### config.mk
export PLATFORM = asap7
export DESIGN_NAME = mkio_receiver_flat
export DESIGN_NICKNAME = d
export VERILOG_FILES = /design/src/rtl/mkio_receiver_if.sv /design/src/rtl/mkio_receiver.sv /design/src/flat_wrapper.sv
export SDC_FILE = /design/constraint.sdc
export NUM_CORES = 1
export LEC_CHECK = 0
export BUFFER_PORTS_ARGS = -buffer_cell BUFx2_ASAP7_75t_R
export CORE_MARGIN = 2
export CORE_UTILIZATION = 25
export CORNER = WC
export DETAILED_ROUTE_END_ITERATION = 8
export HOLD_SLACK_MARGIN = 3.0
export SLEW_MARGIN = 10
export SYNTH_ARGS = -nofsm -noshare
export SYNTH_HDL_FRONTEND = slang
export SYNTH_SLANG_ARGS = --single-unit
### constraint.sdc
# times in ps, capacitances in fF
create_clock -name clk -period 409 [get_ports clk]
set_input_delay 40.9 -clock clk [delete_from_list [all_inputs] [get_ports clk]]
set_output_delay 40.9 -clock clk [all_outputs]
set_load 1 [all_outputs]
### src/rtl/mkio_receiver_if.sv
// Line pair and receive-result bundle for the MKIO Manchester receiver.
// The master side drives the line pair and observes the decoded words.
// The slave side is the receiver.
interface mkio_receiver_if;
    logic        DI1;
    logic        DI0;
    logic [15:0] data_rec;
    logic        cd_rec;
    logic        rdy_rec;
    logic        err_rec;
    logic        busy_rec;

    modport master (
        output DI1, DI0,
        input  data_rec, cd_rec, rdy_rec, err_rec, busy_rec
    );

    modport slave (
        input  DI1, DI0,
        output data_rec, cd_rec, rdy_rec, err_rec, busy_rec
    );
endinterface

### src/rtl/mkio_receiver.sv
// MKIO (MIL-STD-1553 style) Manchester word receiver.
// A word is 40 half-bits of 8 clocks each. Half-bits 0-5 are the sync,
// half-bits 6-37 are 16 data bit pairs (MSB first), and 38-39 are the
// odd-parity pair. Timing is slaved to the first active cycle of the
// word, and each half-bit is sampled at phase 3 of its 8-clock window.
//
//   state      | meaning
//   -----------+------------------------------------------------------
//   IDLE       | line quiet, waiting for the first active cycle
//   SYNC       | sampling half-bits 0-5, checking the sync shape
//   DATA       | sampling half-bits 6-39, shifting data, checking pairs
//   WAIT_IDLE  | bad sync seen, waiting for 8 quiet cycles before IDLE
module mkio_receiver (
    input  logic           clk,
    input  logic           reset,
    mkio_receiver_if.slave rx_bus
);

    localparam logic [1:0] ST_IDLE      = 2'd0;
    localparam logic [1:0] ST_SYNC      = 2'd1;
    localparam logic [1:0] ST_DATA      = 2'd2;
    localparam logic [1:0] ST_WAIT_IDLE = 2'd3;

    localparam logic [2:0] PH_SAMPLE     = 3'd3;
    localparam logic [2:0] PH_LAST       = 3'd7;
    localparam logic [2:0] QUIET_RELOAD  = 3'd7;
    localparam logic [5:0] IDX_SYNC_LAST = 6'd5;
    localparam logic [5:0] IDX_SYNC_FLIP = 6'd3;
    localparam logic [5:0] IDX_PARITY    = 6'd38;
    localparam logic [5:0] IDX_LAST      = 6'd39;

    // Line synchronizer (two flops per rail).
    logic r_di1_m;
    logic r_di0_m;
    logic r_di1_s;
    logic r_di0_s;

    // Sequencer state.
    logic [1:0]  r_state;
    logic [2:0]  r_phase;
    logic [5:0]  r_index;
    logic [2:0]  r_quiet_tmr;

    // Word datapath.
    logic        r_cd;
    logic        r_first;
    logic [15:0] r_shift;
    logic        r_par;
    logic        r_man_err;

    // Registered outputs.
    logic [15:0] r_data_rec;
    logic        r_cd_rec;
    logic        r_rdy_rec;
    logic        r_err_rec;

    // Decoded per-cycle conditions.
    logic w_active;
    logic w_sample;
    logic w_start;
    logic w_in_word;
    logic w_smp;
    logic w_sync_exp;
    logic w_sync_bad;
    logic w_sync_fail;
    logic w_word_done;
    logic w_pair_bad;
    logic w_man_final;
    logic w_par_err;

    assign w_active  = r_di1_s ^ r_di0_s;
    assign w_sample  = r_di1_s;
    assign w_start   = (r_state == ST_IDLE) && w_active;
    assign w_in_word = (r_state == ST_SYNC) || (r_state == ST_DATA);
    assign w_smp     = w_in_word && (r_phase == PH_SAMPLE);

    // Half-bit 0 defines the sync type, so it can never mismatch itself;
    // the first three half-bits carry ~cd and the last three carry cd.
    assign w_sync_exp  = (r_index < IDX_SYNC_FLIP) ? ~r_cd : r_cd;
    assign w_sync_bad  = (r_index != 6'd0) && (w_sample != w_sync_exp);
    assign w_sync_fail = (r_state == ST_SYNC) && w_smp && w_sync_bad;
    assign w_word_done = (r_state == ST_DATA) && w_smp && (r_index == IDX_LAST);

    // Second half of a pair must be the complement of the first.
    assign w_pair_bad  = r_index[0] && (w_sample == r_first);

    // The final half-bit's own checks are folded in here, because the
    // result is reported in the very next cycle.
    assign w_man_final = r_man_err || !w_active || w_pair_bad;
    assign w_par_err   = ~(^{r_shift, r_par});

    // Two-flop synchronizer on each line rail.
    always_ff @(posedge clk or posedge reset) begin
        if (reset) begin
            r_di1_m <= 1'b0;
            r_di0_m <= 1'b0;
            r_di1_s <= 1'b0;
            r_di0_s <= 1'b0;
        end else begin
            r_di1_m <= rx_bus.DI1;
            r_di0_m <= rx_bus.DI0;
            r_di1_s <= r_di1_m;
            r_di0_s <= r_di0_m;
        end
    end

    // State sequencing with phase/half-bit counters and the quiet-line timer.
    always_ff @(posedge clk or posedge reset) begin
        if (reset) begin
            r_state     <= ST_IDLE;
            r_phase     <= 3'd0;
            r_index     <= 6'd0;
            r_quiet_tmr <= 3'd0;
        end else begin
            case (r_state)
                ST_IDLE: begin
                    r_phase <= 3'd0;
                    r_index <= 6'd0;
                    if (w_active) begin
                        // The start cycle itself is phase 0.
                        r_state <= ST_SYNC;
                        r_phase <= 3'd1;
                    end
                end

                ST_SYNC: begin
                    if (w_sync_fail) begin
                        r_state     <= ST_WAIT_IDLE;
                        r_phase     <= 3'd0;
                        r_index     <= 6'd0;
                        r_quiet_tmr <= QUIET_RELOAD;
                    end else begin
                        r_phase <= r_phase + 3'd1;
                        if (r_phase == PH_LAST) begin
                            r_index <= r_index + 6'd1;
                            if (r_index == IDX_SYNC_LAST) begin
                                r_state <= ST_DATA;
                            end
                        end
                    end
                end

                ST_DATA: begin
                    r_phase <= r_phase + 3'd1;
                    if (r_phase == PH_LAST) begin
                        if (r_index == IDX_LAST) begin
                            // Back in IDLE exactly when a back-to-back
                            // word's first half-bit arrives.
                            r_state <= ST_IDLE;
                            r_index <= 6'd0;
                        end else begin
                            r_index <= r_index + 6'd1;
                        end
                    end
                end

                default: begin
                    r_phase <= 3'd0;
                    r_index <= 6'd0;
                    if (w_active) begin
                        r_quiet_tmr <= QUIET_RELOAD;
                    end else if (r_quiet_tmr == 3'd0) begin
                        r_state <= ST_IDLE;
                    end else begin
                        r_quiet_tmr <= r_quiet_tmr - 3'd1;
                    end
                end
            endcase
        end
    end

    // Sample capture: sync type, data shift register, parity bit, error flag.
    always_ff @(posedge clk or posedge reset) begin
        if (reset) begin
            r_cd      <= 1'b0;
            r_first   <= 1'b0;
            r_shift   <= 16'h0000;
            r_par     <= 1'b0;
            r_man_err <= 1'b0;
        end else if (w_start) begin
            r_man_err <= 1'b0;
        end else if (w_smp) begin
            if (!w_active) begin
                r_man_err <= 1'b1;
            end
            if (r_state == ST_SYNC) begin
                if (r_index == 6'd0) begin
                    r_cd <= ~w_sample;
                end
            end else begin
                if (!r_index[0]) begin
                    r_first <= w_sample;
                    if (r_index == IDX_PARITY) begin
                        r_par <= w_sample;
                    end else begin
                        r_shift <= {r_shift[14:0], w_sample};
                    end
                end else if (w_pair_bad) begin
                    r_man_err <= 1'b1;
                end
            end
        end
    end

    // Result registers: data/cd only change together with the ready pulse.
    always_ff @(posedge clk or posedge reset) begin
        if (reset) begin
            r_data_rec <= 16'h0000;
            r_cd_rec   <= 1'b0;
            r_rdy_rec  <= 1'b0;
            r_err_rec  <= 1'b0;
        end else begin
            r_rdy_rec <= 1'b0;
            r_err_rec <= 1'b0;
            if (w_sync_fail) begin
                r_err_rec <= 1'b1;
            end
            if (w_word_done) begin
                r_rdy_rec  <= 1'b1;
                r_err_rec  <= w_man_final || w_par_err;
                r_data_rec <= r_shift;
                r_cd_rec   <= r_cd;
            end
        end
    end

    assign rx_bus.data_rec = r_data_rec;
    assign rx_bus.cd_rec   = r_cd_rec;
    assign rx_bus.rdy_rec  = r_rdy_rec;
    assign rx_bus.err_rec  = r_err_rec;
    assign rx_bus.busy_rec = w_in_word;

endmodule

### src/flat_wrapper.sv
// flat-port wrapper written by rule: the top's interface ports become plain ports
module mkio_receiver_flat 
  (clk, reset, rx_bus_DI1, rx_bus_DI0, rx_bus_data_rec, rx_bus_cd_rec, rx_bus_rdy_rec, rx_bus_err_rec, rx_bus_busy_rec);
  mkio_receiver_if rx_bus_i ();
  input  logic clk;
  input  logic reset;
  input wire logic [$bits(rx_bus_i.DI1)-1:0] rx_bus_DI1;
  input wire logic [$bits(rx_bus_i.DI0)-1:0] rx_bus_DI0;
  output wire logic [$bits(rx_bus_i.data_rec)-1:0] rx_bus_data_rec;
  output wire logic [$bits(rx_bus_i.cd_rec)-1:0] rx_bus_cd_rec;
  output wire logic [$bits(rx_bus_i.rdy_rec)-1:0] rx_bus_rdy_rec;
  output wire logic [$bits(rx_bus_i.err_rec)-1:0] rx_bus_err_rec;
  output wire logic [$bits(rx_bus_i.busy_rec)-1:0] rx_bus_busy_rec;
  assign rx_bus_i.DI1 = rx_bus_DI1;
  assign rx_bus_i.DI0 = rx_bus_DI0;
  assign rx_bus_data_rec = rx_bus_i.data_rec;
  assign rx_bus_cd_rec = rx_bus_i.cd_rec;
  assign rx_bus_rdy_rec = rx_bus_i.rdy_rec;
  assign rx_bus_err_rec = rx_bus_i.err_rec;
  assign rx_bus_busy_rec = rx_bus_i.busy_rec;
  mkio_receiver u_core (.clk(clk), .reset(reset), .rx_bus(rx_bus_i));
endmodule
# Word-level counts from Yosys, hierarchy flattened
# Index checks and enable logic that the tools add are counted.
[op_classes]
order_cmp = 1
eq_ne = 17
mux = 31
bitwise_logic = 9
addsub = 3
reduce_logical = 28
[ops]
columns = ["cell", "n"]
rows = [
  ["$mux 6", 4],
  ["$reduce_xor 17->1", 1],
  ["$mux 2", 8],
  ["$eq 6x6->1 const B", 2],
  ["$mux 3", 4],
  ["$pmux 6 s2", 1],
  ["$mux 1", 11],
  ["$reduce_and 5->1", 2],
  ["$pmux 3 s3", 1],
  ["$logic_and 1x1->1", 8],
  ["$not 1->1", 8],
  ["$reduce_and 4->1", 2],
  ["$reduce_and 7->1", 1],
  ["$add 6x1->6 const B", 1],
  ["$eq 6x3->1 const B", 1],
  ["$logic_not 6->1", 1],
  ["$lt 6x2->1 const B", 1],
  ["$ne 3x2->1 const B", 2],
  ["$pmux 2 s3", 1],
  ["$pmux 3 s2", 1],
  ["$reduce_bool 6->1", 1],
  ["$logic_or 1x1->1", 4],
  ["$ne 2x1->1 const B", 2],
  ["$ne 2x2->1 const B", 2],
  ["other kinds (19)", 19],
]
[word_totals]
in_bits = 4
register_bits = 57
word_cells = 106

# Logic depth before layout (Yosys ltp)
# Gate-level depths: netlist of the first run.
[logic_depth]
word_depth = 7
mapped_depth = 9

# Worst setup path before layout of the first run
# Ideal clock, no wire load.
[synth_timing]
path_kind = "register to register"
from = "register u_core.r_index[1]"
to = "register u_core.r_index[3]"
path_stages_with_launch = 9
required_ps = 375.6
path_slack_ps = -61.8
arrival_ps = 437.4
path_cell_list = "DFFASRHQNx1 OR2x2 BUFx6f AND4x1 OAI21x1 AO21x2 AO21x2 XOR2x2 AND2x4"
[synth_via]
elab_chain_len = 7
word_cells_on_any_way = 15
cone_classes = "1 x add/sub; 1 x order compare; 3 x eq/ne; 6 x mux; 4 x reduce/logical"
[synth_rtl]
columns = ["element", "line", "source"]
rows = [
  ["from (decl)", "mkio_receiver.sv:41", "logic [5:0] r_index;"],
  ["from (signal assigned)", "mkio_receiver.sv:135", "r_index <= r_index + 6'd1;"],
  ["from (signal assigned)", "mkio_receiver.sv:152", "r_index <= r_index + 6'd1;"],
  ["$lt 6x2->1", "mkio_receiver.sv:79", "assign w_sync_exp = (r_index < IDX_SYNC_FLIP) ? ~r_cd : r_cd;"],
  ["$mux 1", "mkio_receiver.sv:79", ""],
  ["$ne 1x1->1", "mkio_receiver.sv:80", "assign w_sync_bad = (r_index != 6'd0) && (w_sample != w_sync_exp);"],
  ["$logic_and 1x1->1", "mkio_receiver.sv:80", ""],
  ["$logic_and 1x1->1", "mkio_receiver.sv:81", "assign w_sync_fail = (r_state == ST_SYNC) && w_smp && w_sync_bad;"],
  ["$mux 6 / $ne 3x2->1 (equally long branches)", "--", ""],
  ["$pmux 6 s2 / $reduce_and 2->1 (equally long branches)", "--", ""],
]
# Several ways; a longest one is shown, not always the timed one. The select of a mux whose other input is x is not followed.
# A chain may end at the register's enable or synchronous reset.

# Final worst setup path of the first run
[layout_timing]
from = "register u_core.r_di1_s"
to = "register u_core.r_index[3]"
[layout_via]
elab_chain_len = 5
word_cells_on_any_way = 7
cone_classes = "2 x eq/ne; 2 x mux; 3 x reduce/logical"
[layout_rtl]
columns = ["element", "line", "source"]
rows = [
  ["from (decl)", "mkio_receiver.sv:35", "logic r_di1_s;"],
  ["from (signal assigned)", "mkio_receiver.sv:102", "r_di1_s <= r_di1_m;"],
  ["$ne 1x1->1 (*)", "mkio_receiver.sv:80", ""],
  ["$logic_and 1x1->1 (*)", "mkio_receiver.sv:80", ""],
  ["$logic_and 1x1->1 (*)", "mkio_receiver.sv:81", ""],
  ["$mux 6 / $ne 3x2->1 (equally long branches)", "--", ""],
  ["$pmux 6 s2 / $reduce_and 2->1 (equally long branches)", "--", ""],
]
# Mark *: on every way between the ends. The rest lies on a longest branch, timed or not.

==> results of run 1 <==
-- cell usage after synthesis (3+ instances only) --
cell	instances
OR3x1_ASAP7_75t_R	8
AND3x1_ASAP7_75t_R	19
BUFx2_ASAP7_75t_R	7
XOR2x2_ASAP7_75t_R	6
OA21x2_ASAP7_75t_R	27
NOR2x1_ASAP7_75t_R	5
BUFx3_ASAP7_75t_R	4
DFFASRHQNx1_ASAP7_75t_R	57
NAND2x1_ASAP7_75t_R	35
INVx1_ASAP7_75t_R	34
AO21x1_ASAP7_75t_R	11
OA211x2_ASAP7_75t_R	3
OR4x1_ASAP7_75t_R	4
AOI21x1_ASAP7_75t_R	17
AND2x2_ASAP7_75t_R	7
XNOR2x2_ASAP7_75t_R	16
OAI21x1_ASAP7_75t_R	3
-- flip-flops by register name, indices dropped and copies added (netlist names), 2 cells and up --
signal and count:
u_core.rx_bus.data_rec 16, u_core.r_phase 3, u_core.r_shift 16, u_core.r_index 6, u_core.r_state 2, u_core.r_quiet_tmr 3
-- worst paths after layout --
path / cells past startpoint / end / slack [ps]
worst max-delay path: 7 / u_core.r_index[3] / -24
worst min-delay path: 4 / u_core.r_index[5] / 15
worst max register to register: 7 / u_core.r_index[3] / -24
worst min register to register: 1 / u_core.r_di1_s / 66
max in group asynchronous: 6 / u_core.r_shift[7] / 267
min in group clk: 4 / u_core.r_di1_m / 27
-- power breakdown --
part / switching, µW / total (µW) / leakage [µW] / internal [µW]
registers: 22.1 / 164 / 0.123 / 142
clock network: 45.8 / 117 / 0.0361 / 71.1
logic: 108 / 269 / 0.519 / 160
-- worst min-delay path, stage by stage --
cell and delay (ps):
BUFx2_ASAP7_75t_R 23, BUFx2_ASAP7_75t_R 26, BUFx2_ASAP7_75t_R 29, INVx3_ASAP7_75t_R 31
-- kinds of logic (layout without fill, tap and decap cells) --
family                    after synthesis  after routing  synth area share (%)
and+or+nand+nor                        89             89                  18.9
AOI/OAI and AO/OA                      65             65                  15.9
DFF                                    57             57                  50.2
buffers and inverters                  48            147                  6.26
xor gates and xnor gates               23             23                  8.60
other                                   1             57                 0.102
-- metal layers --
layer  global-route usage, %  wire (µm)
M4                      1.45         65
M3                      7.17        432
M2                      7.25        309
M6                         0          0
M7                         0          0
M5                      1.21         21
-- cell usage in the layout, fill, tap and decap left out, types with 14 or more instances in the layout --
| cell | synthesis | layout |
|---|---|---|
| XNOR2x2_ASAP7_75t_R | 16 | 16 |
| NAND2x1_ASAP7_75t_R | 35 | 33 |
| DFFASRHQNx1_ASAP7_75t_R | 57 | 57 |
| OA21x2_ASAP7_75t_R | 27 | 27 |
| AND3x1_ASAP7_75t_R | 19 | 18 |
| TIEHIx1_ASAP7_75t_R | 1 | 57 |
| AOI21x1_ASAP7_75t_R | 17 | 17 |
| BUFx2_ASAP7_75t_R | 7 | 76 |
| INVx1_ASAP7_75t_R | 34 | 32 |
| BUFx3_ASAP7_75t_R | 4 | 14 |
-- layout make-up --
| class | count | area (µm²) |
|---|---|---|
| Inverter | 35 | 1.62 |
| Fill cell | 802 | 111 |
| Tap cell | 96 | 2.80 |
| Clock buffer | 16 | 2.03 |
| Timing Repair Buffer | 96 | 8.43 |
| Multi-Input combinational cell | 177 | 18.9 |
| Tie cell | 57 | 2.49 |
| Sequential cell | 57 | 21.6 |
-- timing repair --
item,4_1_cts,5_1_grt
hold buffers,6,2
pin swaps,9,3
setup buffers,9,2
gates resized for setup,5,19
endpoints found under the setup margin,34,39
hold endpoints to repair,2,13
gates cloned,0,2
-- metrics by stage --
step | instance area [µm²] | setup slack [ps]
final | 57.9 | -23.9
after global routing | 57.9 | -32.9
after CTS | 56.1 | -18.5
after detailed placement | 52.9 | -19.7
after global placement | 52.9 | -14.0
after floorplan | 45.7 | -58.5
==> results.rst, run 1 <==
.. list-table::
   :header-rows: 1

   * - Metric
     - Value
   * - Final setup TNS
     - -77.3 ps
   * - Area Growth Syn to Fin
     - 34.4%
   * - Slew Viols, Final
     - 0
   * - Type of the setup path with the least slack
     - flip-flop to flip-flop
   * - Tightest slew margin relative to the limit
     - 74.9%
   * - Wire length of the first global-routing pass
     - 1.34 mm
   * - Post-layout worst setup margin
     - -23.9 ps
   * - 1st-pass router iterations
     - 2
   * - Period minus WS final
     - 433 ps
   * - Most frequently used flop master after synthesis
     - DFFASRHQNx1_ASAP7_75t_R
   * - Type of the tightest min-delay check
     - primary input to async pin
   * - Worst Tran Pin Value
     - 80.2 ps
   * - Count of unique library cells instantiated by Yosys
     - 31
   * - Clk sink count
     - 57
   * - Root cell of the clock tree
     - BUFx4_ASAP7_75t_R
   * - Largest net degree at the start of global routing
     - 58
   * - Power per cell area
     - 9500 mW/mm²
   * - Number of cells in the finished layout apart from fillers
     - 534
   * - Initial detailed-routing violation count
     - 50
   * - Synth Area per Inst
     - 0.152 µm²
   * - Die area
     - 293 µm²
   * - Master of the slowest instance on the critical path
     - DFFASRHQNx1_ASAP7_75t_R
   * - Overall via count from detail_route
     - 2973
   * - Max Cap Viol
     - 0
   * - Synth async-reset ratio
     - 100%
   * - Clock tree from TritonCTS
     - done
   * - Cell taking the most area after synthesis
     - DFFASRHQNx1_ASAP7_75t_R
   * - Failing checks
     - setup timing
   * - Initial core utilization
     - 25.4%
   * - Placeable Area
     - 169 µm²
   * - All-Layer GR Usage
     - 3.51%
   * - GP Congestion
     - 0.526
   * - Number of cells in the design after placement
     - 496
   * - Routed Antenna Nets
     - 0
   * - Via count of the first global-routing pass
     - 2817
   * - Area share of the largest cell type after synthesis
     - 50.2%
   * - RSZ-0062 raised after global routing
     - true
   * - Post-synthesis instance area
     - 43.1 µm²
   * - Average vias per placed instance
     - 5.57
   * - Static Leakage
     - 0.678 µW
   * - Vertical extent of the die
     - 17.1 µm
   * - Maximum single-stage delay on the critical path
     - 108 ps
   * - Peak supply drop
     - 2.68 mV
   * - Worst reg2reg startpoint
     - u_core.r_di1_s
   * - TritonCTS buffer count
     - 9
   * - Post-layout power
     - 550 µW
   * - Setup-failing EPs final
     - 7
   * - I/O pin count
     - 24
   * - Critical path fanouts, max
     - 4
   * - Startpoint of the worst setup timing path
     - u_core.r_di1_s
   * - Sort of element at the start of the critical path
     - flip-flop
   * - Sequential area share after synthesis
     - 50.2%
   * - WP data arrival
     - 494 ps
   * - Count of nets after finishing
     - 437
   * - Status
     - complete, but fails checks
   * - Peak Freq
     - 2.31 GHz
   * - Number of flip-flops and latches in the synthesized netlist
     - 57
   * - HPWL after detailed placement
     - 591 µm
   * - Finished Core Util
     - 34.2%
   * - Fraction of layout cells with a size suffix above 1
     - 43.6%
   * - Clk buf depth
     - 2
   * - Smallest hold slack
     - 15.5 ps
   * - Width of the die
     - 17.1 µm
   * - Most common cell on crit path
     - AO21x2_ASAP7_75t_R
   * - Yosys warnings
     - 1
   * - Clk Latency, worst-skew pair
     - 90 ps
   * - Worst-path cell chain
     - XNOR2x2 -> AND4x1 -> OAI21x1 -> AO21x2 -> AO21x2 -> XOR2x2 -> AND2x4
   * - Setup Skew
     - 5.53 ps
   * - Main area contributors after synthesis
     - DFFASRHQNx1_ASAP7_75t_R, NAND2x1_ASAP7_75t_R, OA21x2_ASAP7_75t_R
   * - Total grt overflow
     - 0
   * - Final routed DRC violation total
     - 0
   * - Routed WL
     - 827 µm
   * - Average wire per cell in the routed design
     - 1.55 µm
   * - Antenna Diode Count
     - 0
   * - Buffers and inverters on the worst path
     - 0
   * - Data required, critical path
     - 470 ps
   * - Buffers added on ports
     - 23
   * - Critical Path End Type
     - flip-flop
   * - # rows
     - 48
   * - Post-CTS clock slew at the launch and capture registers of the worst setup and hold paths
     - 30 ps
   * - Final Hold Fails
     - 0
   * - Dominant delay contributor by cell family on the critical path
     - XOR/XNOR gates
   * - CTS H-tree lvls
     - 3
   * - Count of mapped cells out of synthesis
     - 283
   * - Final worst path period share
     - 106%
Note: power is estimated with default switching activity, not from simulation.
==> inputs of run 2 (changes only) <==
- clock period: 409 -> 520 ps (I/O delays scaled with it)
==> results.rst, run 2 (synthesis results as in run 1) <==
.. list-table::
   :header-rows: 1

   * - Metric
     - Value
   * - Fraction of layout cells with a size suffix above 1
     - 33.8% (-9.8 points)
   * - GP Congestion
     - 0.527 (+0.15%)
   * - Area Growth Syn to Fin
     - 20.0%
   * - Number of cells traversed by the worst register-to-register path
     - 6 (-1)
   * - Critical R2R Capture
     - u_core.rx_bus.data_rec[15]
   * - Critical Path End Type
     - flip-flop
   * - Largest net degree at the start of global routing
     - 50 (-14%)
   * - Vertical extent of the die
     - 17.1 µm (unchanged)
   * - Type of the tightest min-delay check
     - primary input to async pin
   * - Via count of the first global-routing pass
     - 2505 (-11%)
   * - All-Layer GR Usage
     - 3.19% (-0.32 points)
   * - Wire length of the first global-routing pass
     - 1.23 mm (-8.4%)
   * - 1st-pass router iterations
     - 2 (unchanged)
   * - Final routed DRC violation total
     - 0 (unchanged)
   * - Clk buf depth
     - 2 (unchanged)
   * - Sort of element at the start of the critical path
     - flip-flop
   * - Routed Antenna Nets
     - 0 (unchanged)
   * - Data required, critical path
     - 580 ps (+109 ps)
   * - M2 layer wirelength in the final routing
     - 330 µm (+6.8%)
   * - Final setup TNS
     - 0 ps (+77.3 ps)
   * - Peak Freq
     - 2.14 GHz (-7.5%)
   * - TritonCTS buffer count
     - 9 (unchanged)
   * - WP depth
     - 6 (-1)
   * - M3 wire length
     - 343 µm (-21%)
   * - Initial detailed-routing violation count
     - 70 (+40%)
   * - Slew Viols, Final
     - 0 (unchanged)
   * - Setup WS pre-CTS
     - 54.8 ps (+74.5 ps)
   * - Master of the slowest instance on the critical path
     - DFFASRHQNx1_ASAP7_75t_R
   * - Static Leakage
     - 0.524 µW (-23%)
   * - Clk Latency, worst-skew pair
     - 90 ps (about the same)
   * - Clk sink count
     - 57 (unchanged)
   * - CTS H-tree lvls
     - 3 (unchanged)
   * - Final worst path period share
     - 90.0% (-16 points)
   * - Peak supply drop
     - 3.02 mV (+13%)
   * - Placeable Area
     - 169 µm² (unchanged)
   * - Setup-failing EPs final
     - 0 (-7)
   * - Period minus WS final
     - 468 ps (+35.3 ps)
   * - Power per cell area
     - 7450 mW/mm² (-22%)
   * - Clock tree from TritonCTS
     - done
   * - Amount of wire on M4 after detailed routing
     - 47 µm (-28%)
   * - HPWL after detailed placement
     - 532 µm (-10%)
   * - Width of the die
     - 17.1 µm (unchanged)
   * - Total grt overflow
     - 0 (unchanged)
   * - Average wire per cell in the routed design
     - 1.56 µm (+0.91%)
   * - Dominant delay contributor by cell family on the critical path
     - simple AND/OR/NAND/NOR gates
   * - Average vias per placed instance
     - 5.81 (+4.3%)
   * - Worst-path cell chain
     - NAND2x1 -> OR3x1 -> OR4x2 -> INVx2 -> BUFx2 -> OA21x2
   * - Tightest slew margin relative to the limit
     - 28.3% (-47 points)
   * - RSZ-0062 raised after global routing
     - false
   * - Initial core utilization
     - 25.4% (unchanged)
   * - R2r setup slk
     - 52 ps (+76 ps)
   * - I/O pin count
     - 24 (unchanged)
   * - Number of cells in the finished layout apart from fillers
     - 478 (-10%)
   * - Root cell of the clock tree
     - BUFx4_ASAP7_75t_R
   * - Setup repair bufs after CTS
     - 0 (-9)
   * - Critical path fanouts, max
     - 10 (+6)
   * - Die area
     - 293 µm² (unchanged)
   * - Worst reg2reg startpoint
     - u_core.r_index[3]
   * - Buffers and inverters on the worst path
     - 2 (+2)
   * - Finished Core Util
     - 30.5% (-3.7 points)
   * - Max Cap Viol
     - 0 (unchanged)
   * - WP data arrival
     - 528 ps (+34 ps)
   * - Type of the setup path with the least slack
     - flip-flop to flip-flop
   * - Area of placed instances
     - 49.8 µm² (-5.8%)
   * - Setup Skew
     - 5.59 ps (+0.0559 ps)
   * - Commonest non-fill, non-tap cells in the layout
     - DFFASRHQNx1_ASAP7_75t_R, TIEHIx1_ASAP7_75t_R, BUFx2_ASAP7_75t_R
   * - Count of nets after finishing
     - 381 (-13%)
   * - Post-layout worst setup margin
     - 51.8 ps (+75.7 ps)
   * - Number of filler cells placed in the layout
     - 789 (-1.6%)
   * - Maximum single-stage delay on the critical path
     - 116 ps (+9 ps)
   * - Routed WL
     - 747 µm (-9.7%)
   * - Post-CTS clock slew at the launch and capture registers of the worst setup and hold paths
     - 30 ps (about the same)
   * - Buffers added on ports
     - 23 (unchanged)
   * - Overall via count from detail_route
     - 2775 (-6.7%)
   * - Status
     - completed
   * - Final Hold Fails
     - 0 (unchanged)
   * - Antenna Diode Count
     - 0 (unchanged)
   * - Fin area
     - 51.7 µm² (-11%)
   * - Number of cells in the design after placement
     - 458 (-7.7%)
   * - # rows
     - 48 (unchanged)
   * - Worst Tran Pin Value
     - 229 ps (+149 ps)
run 2: cell count changes in the layout (fill, tap and decap cells not counted), moves of 2 or more:
cell and delta:
BUFx10_ASAP7_75t_R -3, BUFx12f_ASAP7_75t_R -4, BUFx2_ASAP7_75t_R -37, BUFx3_ASAP7_75t_R -12, BUFx6f_ASAP7_75t_R -3, INVx3_ASAP7_75t_R +5, NAND2x1_ASAP7_75t_R +2, NAND2x2_ASAP7_75t_R -2
run 2: final cells by class:
class	count	area [µm²]	share of cell area [%]
clock inverter	5	0.365	0.706
clock buffer	11	1.17	2.26
tap	96	2.80	5.42
inverter	35	1.57	3.05
multi-input combinational	177	18.7	36.2
sequential	57	21.6	41.8
tie	57	2.49	4.83
timing repair buffer	40	2.95	5.70
run 2: power breakdown:
group	internal, µW	total [µW]	switching (µW)
logic	106	169	63.0
clock network	33.8	71.7	37.8
registers	111	144	32.2
run 2: per-stage QoR:
| step | total power [µW] | hold slack, ps |
|---|---|---|
| 6_report | 385 | 12.8 |
| 5_1_grt | 402 | 5.02 |
| 4_1_cts | 388 | 9.69 |
| 3_5_place_dp | 316 | 59.1 |
| 3_3_place_gp | 315 | 59.2 |
| 2_1_floorplan | 299 | 33.1 |
run 2: worst register-to-register path, delay by kind of cell (launching register included):
family / cells / stage delay [ps]
AND/OR/NAND/NOR: 3 / 175
flip-flops: 1 / 116
AO/OA/AOI/OAI: 1 / 43
buffers and inverters: 2 / 105
run 2: routing by layer:
metal | part of all wire, % | global-route usage (%) | vias up
M1 | - | - | 1049
M2 | 44 | 7.75 | 1584
M3 | 46 | 5.46 | 117
M4 | 6.3 | 0.890 | 25
M5 | 3.5 | 1.62 | 0
M6 | 0 | 0 | 0
M7 | 0 | 0 | -
run 2: what timing repair did:
action | in CTS | in global routing
endpoints found under the hold margin | 2 | 0
resized for setup | 0 | 0
setup endpoints to repair | 0 | 0
hold buffers | 4 | 0
run 2: worst max path at each step:
stage	start	endpoint	slack [ps]
4_1_cts	u_core.r_state[0]	rx_bus_busy_rec	46
2_1_floorplan	u_core.r_index[1]	u_core.r_index[3]	49
3_5_place_dp	u_core.r_index[3]	u_core.rx_bus.data_rec[15]	55
3_3_place_gp	u_core.r_index[1]	u_core.r_index[3]	60
6_report	u_core.r_index[3]	u_core.rx_bus.data_rec[15]	52
5_1_grt	u_core.r_state[0]	rx_bus_busy_rec	27
==> inputs of run 3 (changes only) <==
- CORE_ASPECT_RATIO: unset -> 0.9
==> results.rst, run 3 (synthesis results as in run 1) <==
.. list-table::
   :header-rows: 1

   * - Metric
     - Value
   * - Status
     - completed
   * - Vertical extent of the die
     - 16.5 µm (-3.9%)
   * - Maximum single-stage delay on the critical path
     - 126 ps (+9 ps)
   * - Critical path fanouts, max
     - 8 (-2)
   * - HPWL after detailed placement
     - 541 µm (+1.7%)
   * - TritonCTS buffer count
     - 9 (unchanged)
   * - Width of the die
     - 17.8 µm (+4.1%)
   * - Clock tree from TritonCTS
     - done
   * - Setup Skew
     - 5.36 ps (-0.222 ps)
   * - Via count of the first global-routing pass
     - 2495 (-0.40%)
   * - Wire length of the first global-routing pass
     - 1.23 mm (-0.16%)
   * - Setup repair bufs after CTS
     - 0 (unchanged)
   * - Dominant delay contributor by cell family on the critical path
     - simple AND/OR/NAND/NOR gates
   * - 1st-pass router iterations
     - 2 (unchanged)
   * - Power per cell area
     - 7670 mW/mm² (+2.9%)
   * - Total grt overflow
     - 0 (unchanged)
   * - I/O pin count
     - 24 (unchanged)
   * - Data required, critical path
     - 579 ps (about the same)
   * - Antenna Diode Count
     - 0 (unchanged)
   * - Final routed DRC violation total
     - 0 (unchanged)
   * - Final Hold Fails
     - 0 (unchanged)
   * - Largest net degree at the start of global routing
     - 49 (-2.0%)
   * - Slew Viols, Final
     - 0 (unchanged)
   * - Worst Tran Pin Value
     - 221 ps (-8.81 ps)
   * - Final worst path period share
     - 91.5% (+1.5 points)
   * - CTS H-tree lvls
     - 3 (unchanged)
   * - Initial core utilization
     - 25.7% (+0.31 points)
   * - Commonest non-fill, non-tap cells in the layout
     - DFFASRHQNx1_ASAP7_75t_R, TIEHIx1_ASAP7_75t_R, BUFx2_ASAP7_75t_R
   * - All-Layer GR Usage
     - 3.25% (+0.057 points)
   * - Buffers and inverters on the worst path
     - 0 (-2)
   * - Max Cap Viol
     - 0 (unchanged)
   * - # rows
     - 45 (-6.3%)
   * - Peak supply drop
     - 2.37 mV (-22%)
   * - Initial detailed-routing violation count
     - 71 (+1.4%)
   * - Clk sink count
     - 57 (unchanged)
   * - Startpoint of the worst setup timing path
     - u_core.r_index[1]
   * - RSZ-0062 raised after global routing
     - false
   * - Clk Latency, worst-skew pair
     - 90 ps (about the same)
   * - Routed Antenna Nets
     - 0 (unchanged)
   * - Most common cell on crit path
     - AO21x2_ASAP7_75t_R
   * - Type of the tightest min-delay check
     - primary input to flip-flop
   * - Placeable Area
     - 167 µm² (-1.2%)
   * - Source of the worst hold timing path
     - rx_bus_DI1
   * - Average vias per placed instance
     - 5.75 (-0.90%)
   * - GP Congestion
     - 0.549 (+4.2%)
   * - Average wire per cell in the routed design
     - 1.57 µm (+0.48%)
   * - Area Growth Syn to Fin
     - 20.2%
   * - Master of the slowest instance on the critical path
     - DFFASRHQNx1_ASAP7_75t_R
   * - Final setup TNS
     - 0 ps (unchanged)
   * - Die area
     - 293 µm² (about the same)
   * - Tightest slew margin relative to the limit
     - 31.0% (+2.8 points)
   * - Setup-failing EPs final
     - 0 (unchanged)
   * - Fraction of layout cells with a size suffix above 1
     - 33.4% (-0.35 points)
   * - Sort of element at the start of the critical path
     - flip-flop
   * - WP data arrival
     - 535 ps (+7 ps)
   * - CTS-repair resized insts
     - 0 (unchanged)
   * - Peak Freq
     - 2.10 GHz (-1.6%)
   * - Post-layout power
     - 397 µW (+3.1%)
   * - Clk buf depth
     - 2 (unchanged)
   * - Root cell of the clock tree
     - BUFx4_ASAP7_75t_R
   * - Post-CTS clock slew at the launch and capture registers of the worst setup and hold paths
     - 27 ps (-3 ps)
   * - Worst-path cell chain
     - OR2x2 -> AND4x1 -> OAI21x1 -> AO21x2 -> AO21x2 -> XOR2x2 -> AND2x4
   * - Critical Path End Type
     - flip-flop
   * - Number of filler cells placed in the layout
     - 796 (+0.89%)
   * - Worst reg2reg startpoint
     - u_core.r_index[1]
   * - Buffers added on ports
     - 23 (unchanged)
   * - Type of the setup path with the least slack
     - flip-flop to flip-flop
   * - Overall via count from detail_route
     - 2704 (-2.6%)
   * - Period minus WS final
     - 476 ps (+7.72 ps)
   * - Static Leakage
     - 0.531 µW (+1.3%)
   * - Routed WL
     - 738 µm (-1.2%)
   * - Count of nets after finishing
     - 380 (-0.26%)
   * - Finished Core Util
     - 30.9% (+0.44 points)
run 3: cell types whose count changed in the layout (fill, tap and decap cells not counted), sizes merged:
| cell | delta |
|---|---|
| BUF | +2 |
| INV | -4 |
run 3: worst min-delay path: stages:
cell	delay, ps
BUFx2_ASAP7_75t_R	23
BUFx2_ASAP7_75t_R	26
BUFx2_ASAP7_75t_R	26
run 3: power by group:
| group | switching (µW) | internal (µW) | leakage, µW | total (µW) |
|---|---|---|---|---|
| Clock | 35.0 | 48.9 | 0.0319 | 83.8 |
| Combinational | 62.5 | 106 | 0.376 | 169 |
| Sequential | 32.3 | 111 | 0.123 | 144 |
| Total | 130 | 267 | 0.531 | 397 |
run 3: final cells by class:
cell class              count  area (µm²)  share of cell area (%)
well taps                  90        2.62                    5.07
clock inverters             1      0.0729                   0.141
multi-input cells         177        18.7                    36.1
inverters                  35        1.57                    3.04
flip-flops and latches     57        21.6                    41.7
tie cells                  57        2.49                    4.82
clock buffers              14        1.75                    3.38
repair buffers             39        2.93                    5.66
run 3: final timing paths:
kind / end / slack [ps] / cells after the start
worst max-delay path: u_core.r_index[3] / 44 / 7
worst min-delay path: u_core.r_di1_m / 14 / 3
worst max register to register: u_core.r_index[3] / 44 / 7
worst min register to register: u_core.r_di1_s / 68 / 1
max in group asynchronous: u_core.rx_bus.data_rec[5] / 355 / 3
min in group asynchronous: u_core.r_quiet_tmr[0] / 16 / 2
run 3: per-stage QoR:
step | hold WS (ps) | setup WS, ps | cells | instance area, µm²
after floorplan | 33.1 | 49.2 | 339 | 45.5
after global placement | 59.2 | 53.7 | 451 | 49.6
after detailed placement | 59.3 | 52.5 | 451 | 49.6
after CTS | 10.8 | 45.9 | 470 | 51.8
after global routing | 6.48 | 24.0 | 470 | 51.8
final | 14.1 | 44.0 | 470 | 51.8
run 3: timing repair:
action	4_1_cts	5_1_grt
endpoints found under the setup margin	0	0
hold buffers	4	0
endpoints found under the hold margin	2	0
run 3: metal layers:
metal	share of wire, %	routed length [µm]	vias up	global-route usage [%]
M2	44	323	1523	7.35
M7	0	0	-	0
M6	0	0	0	0
M3	45	332	112	5.79
M5	2.3	17	0	0.834
M1	-	-	1046	-
M4	8.5	63	23	1.99
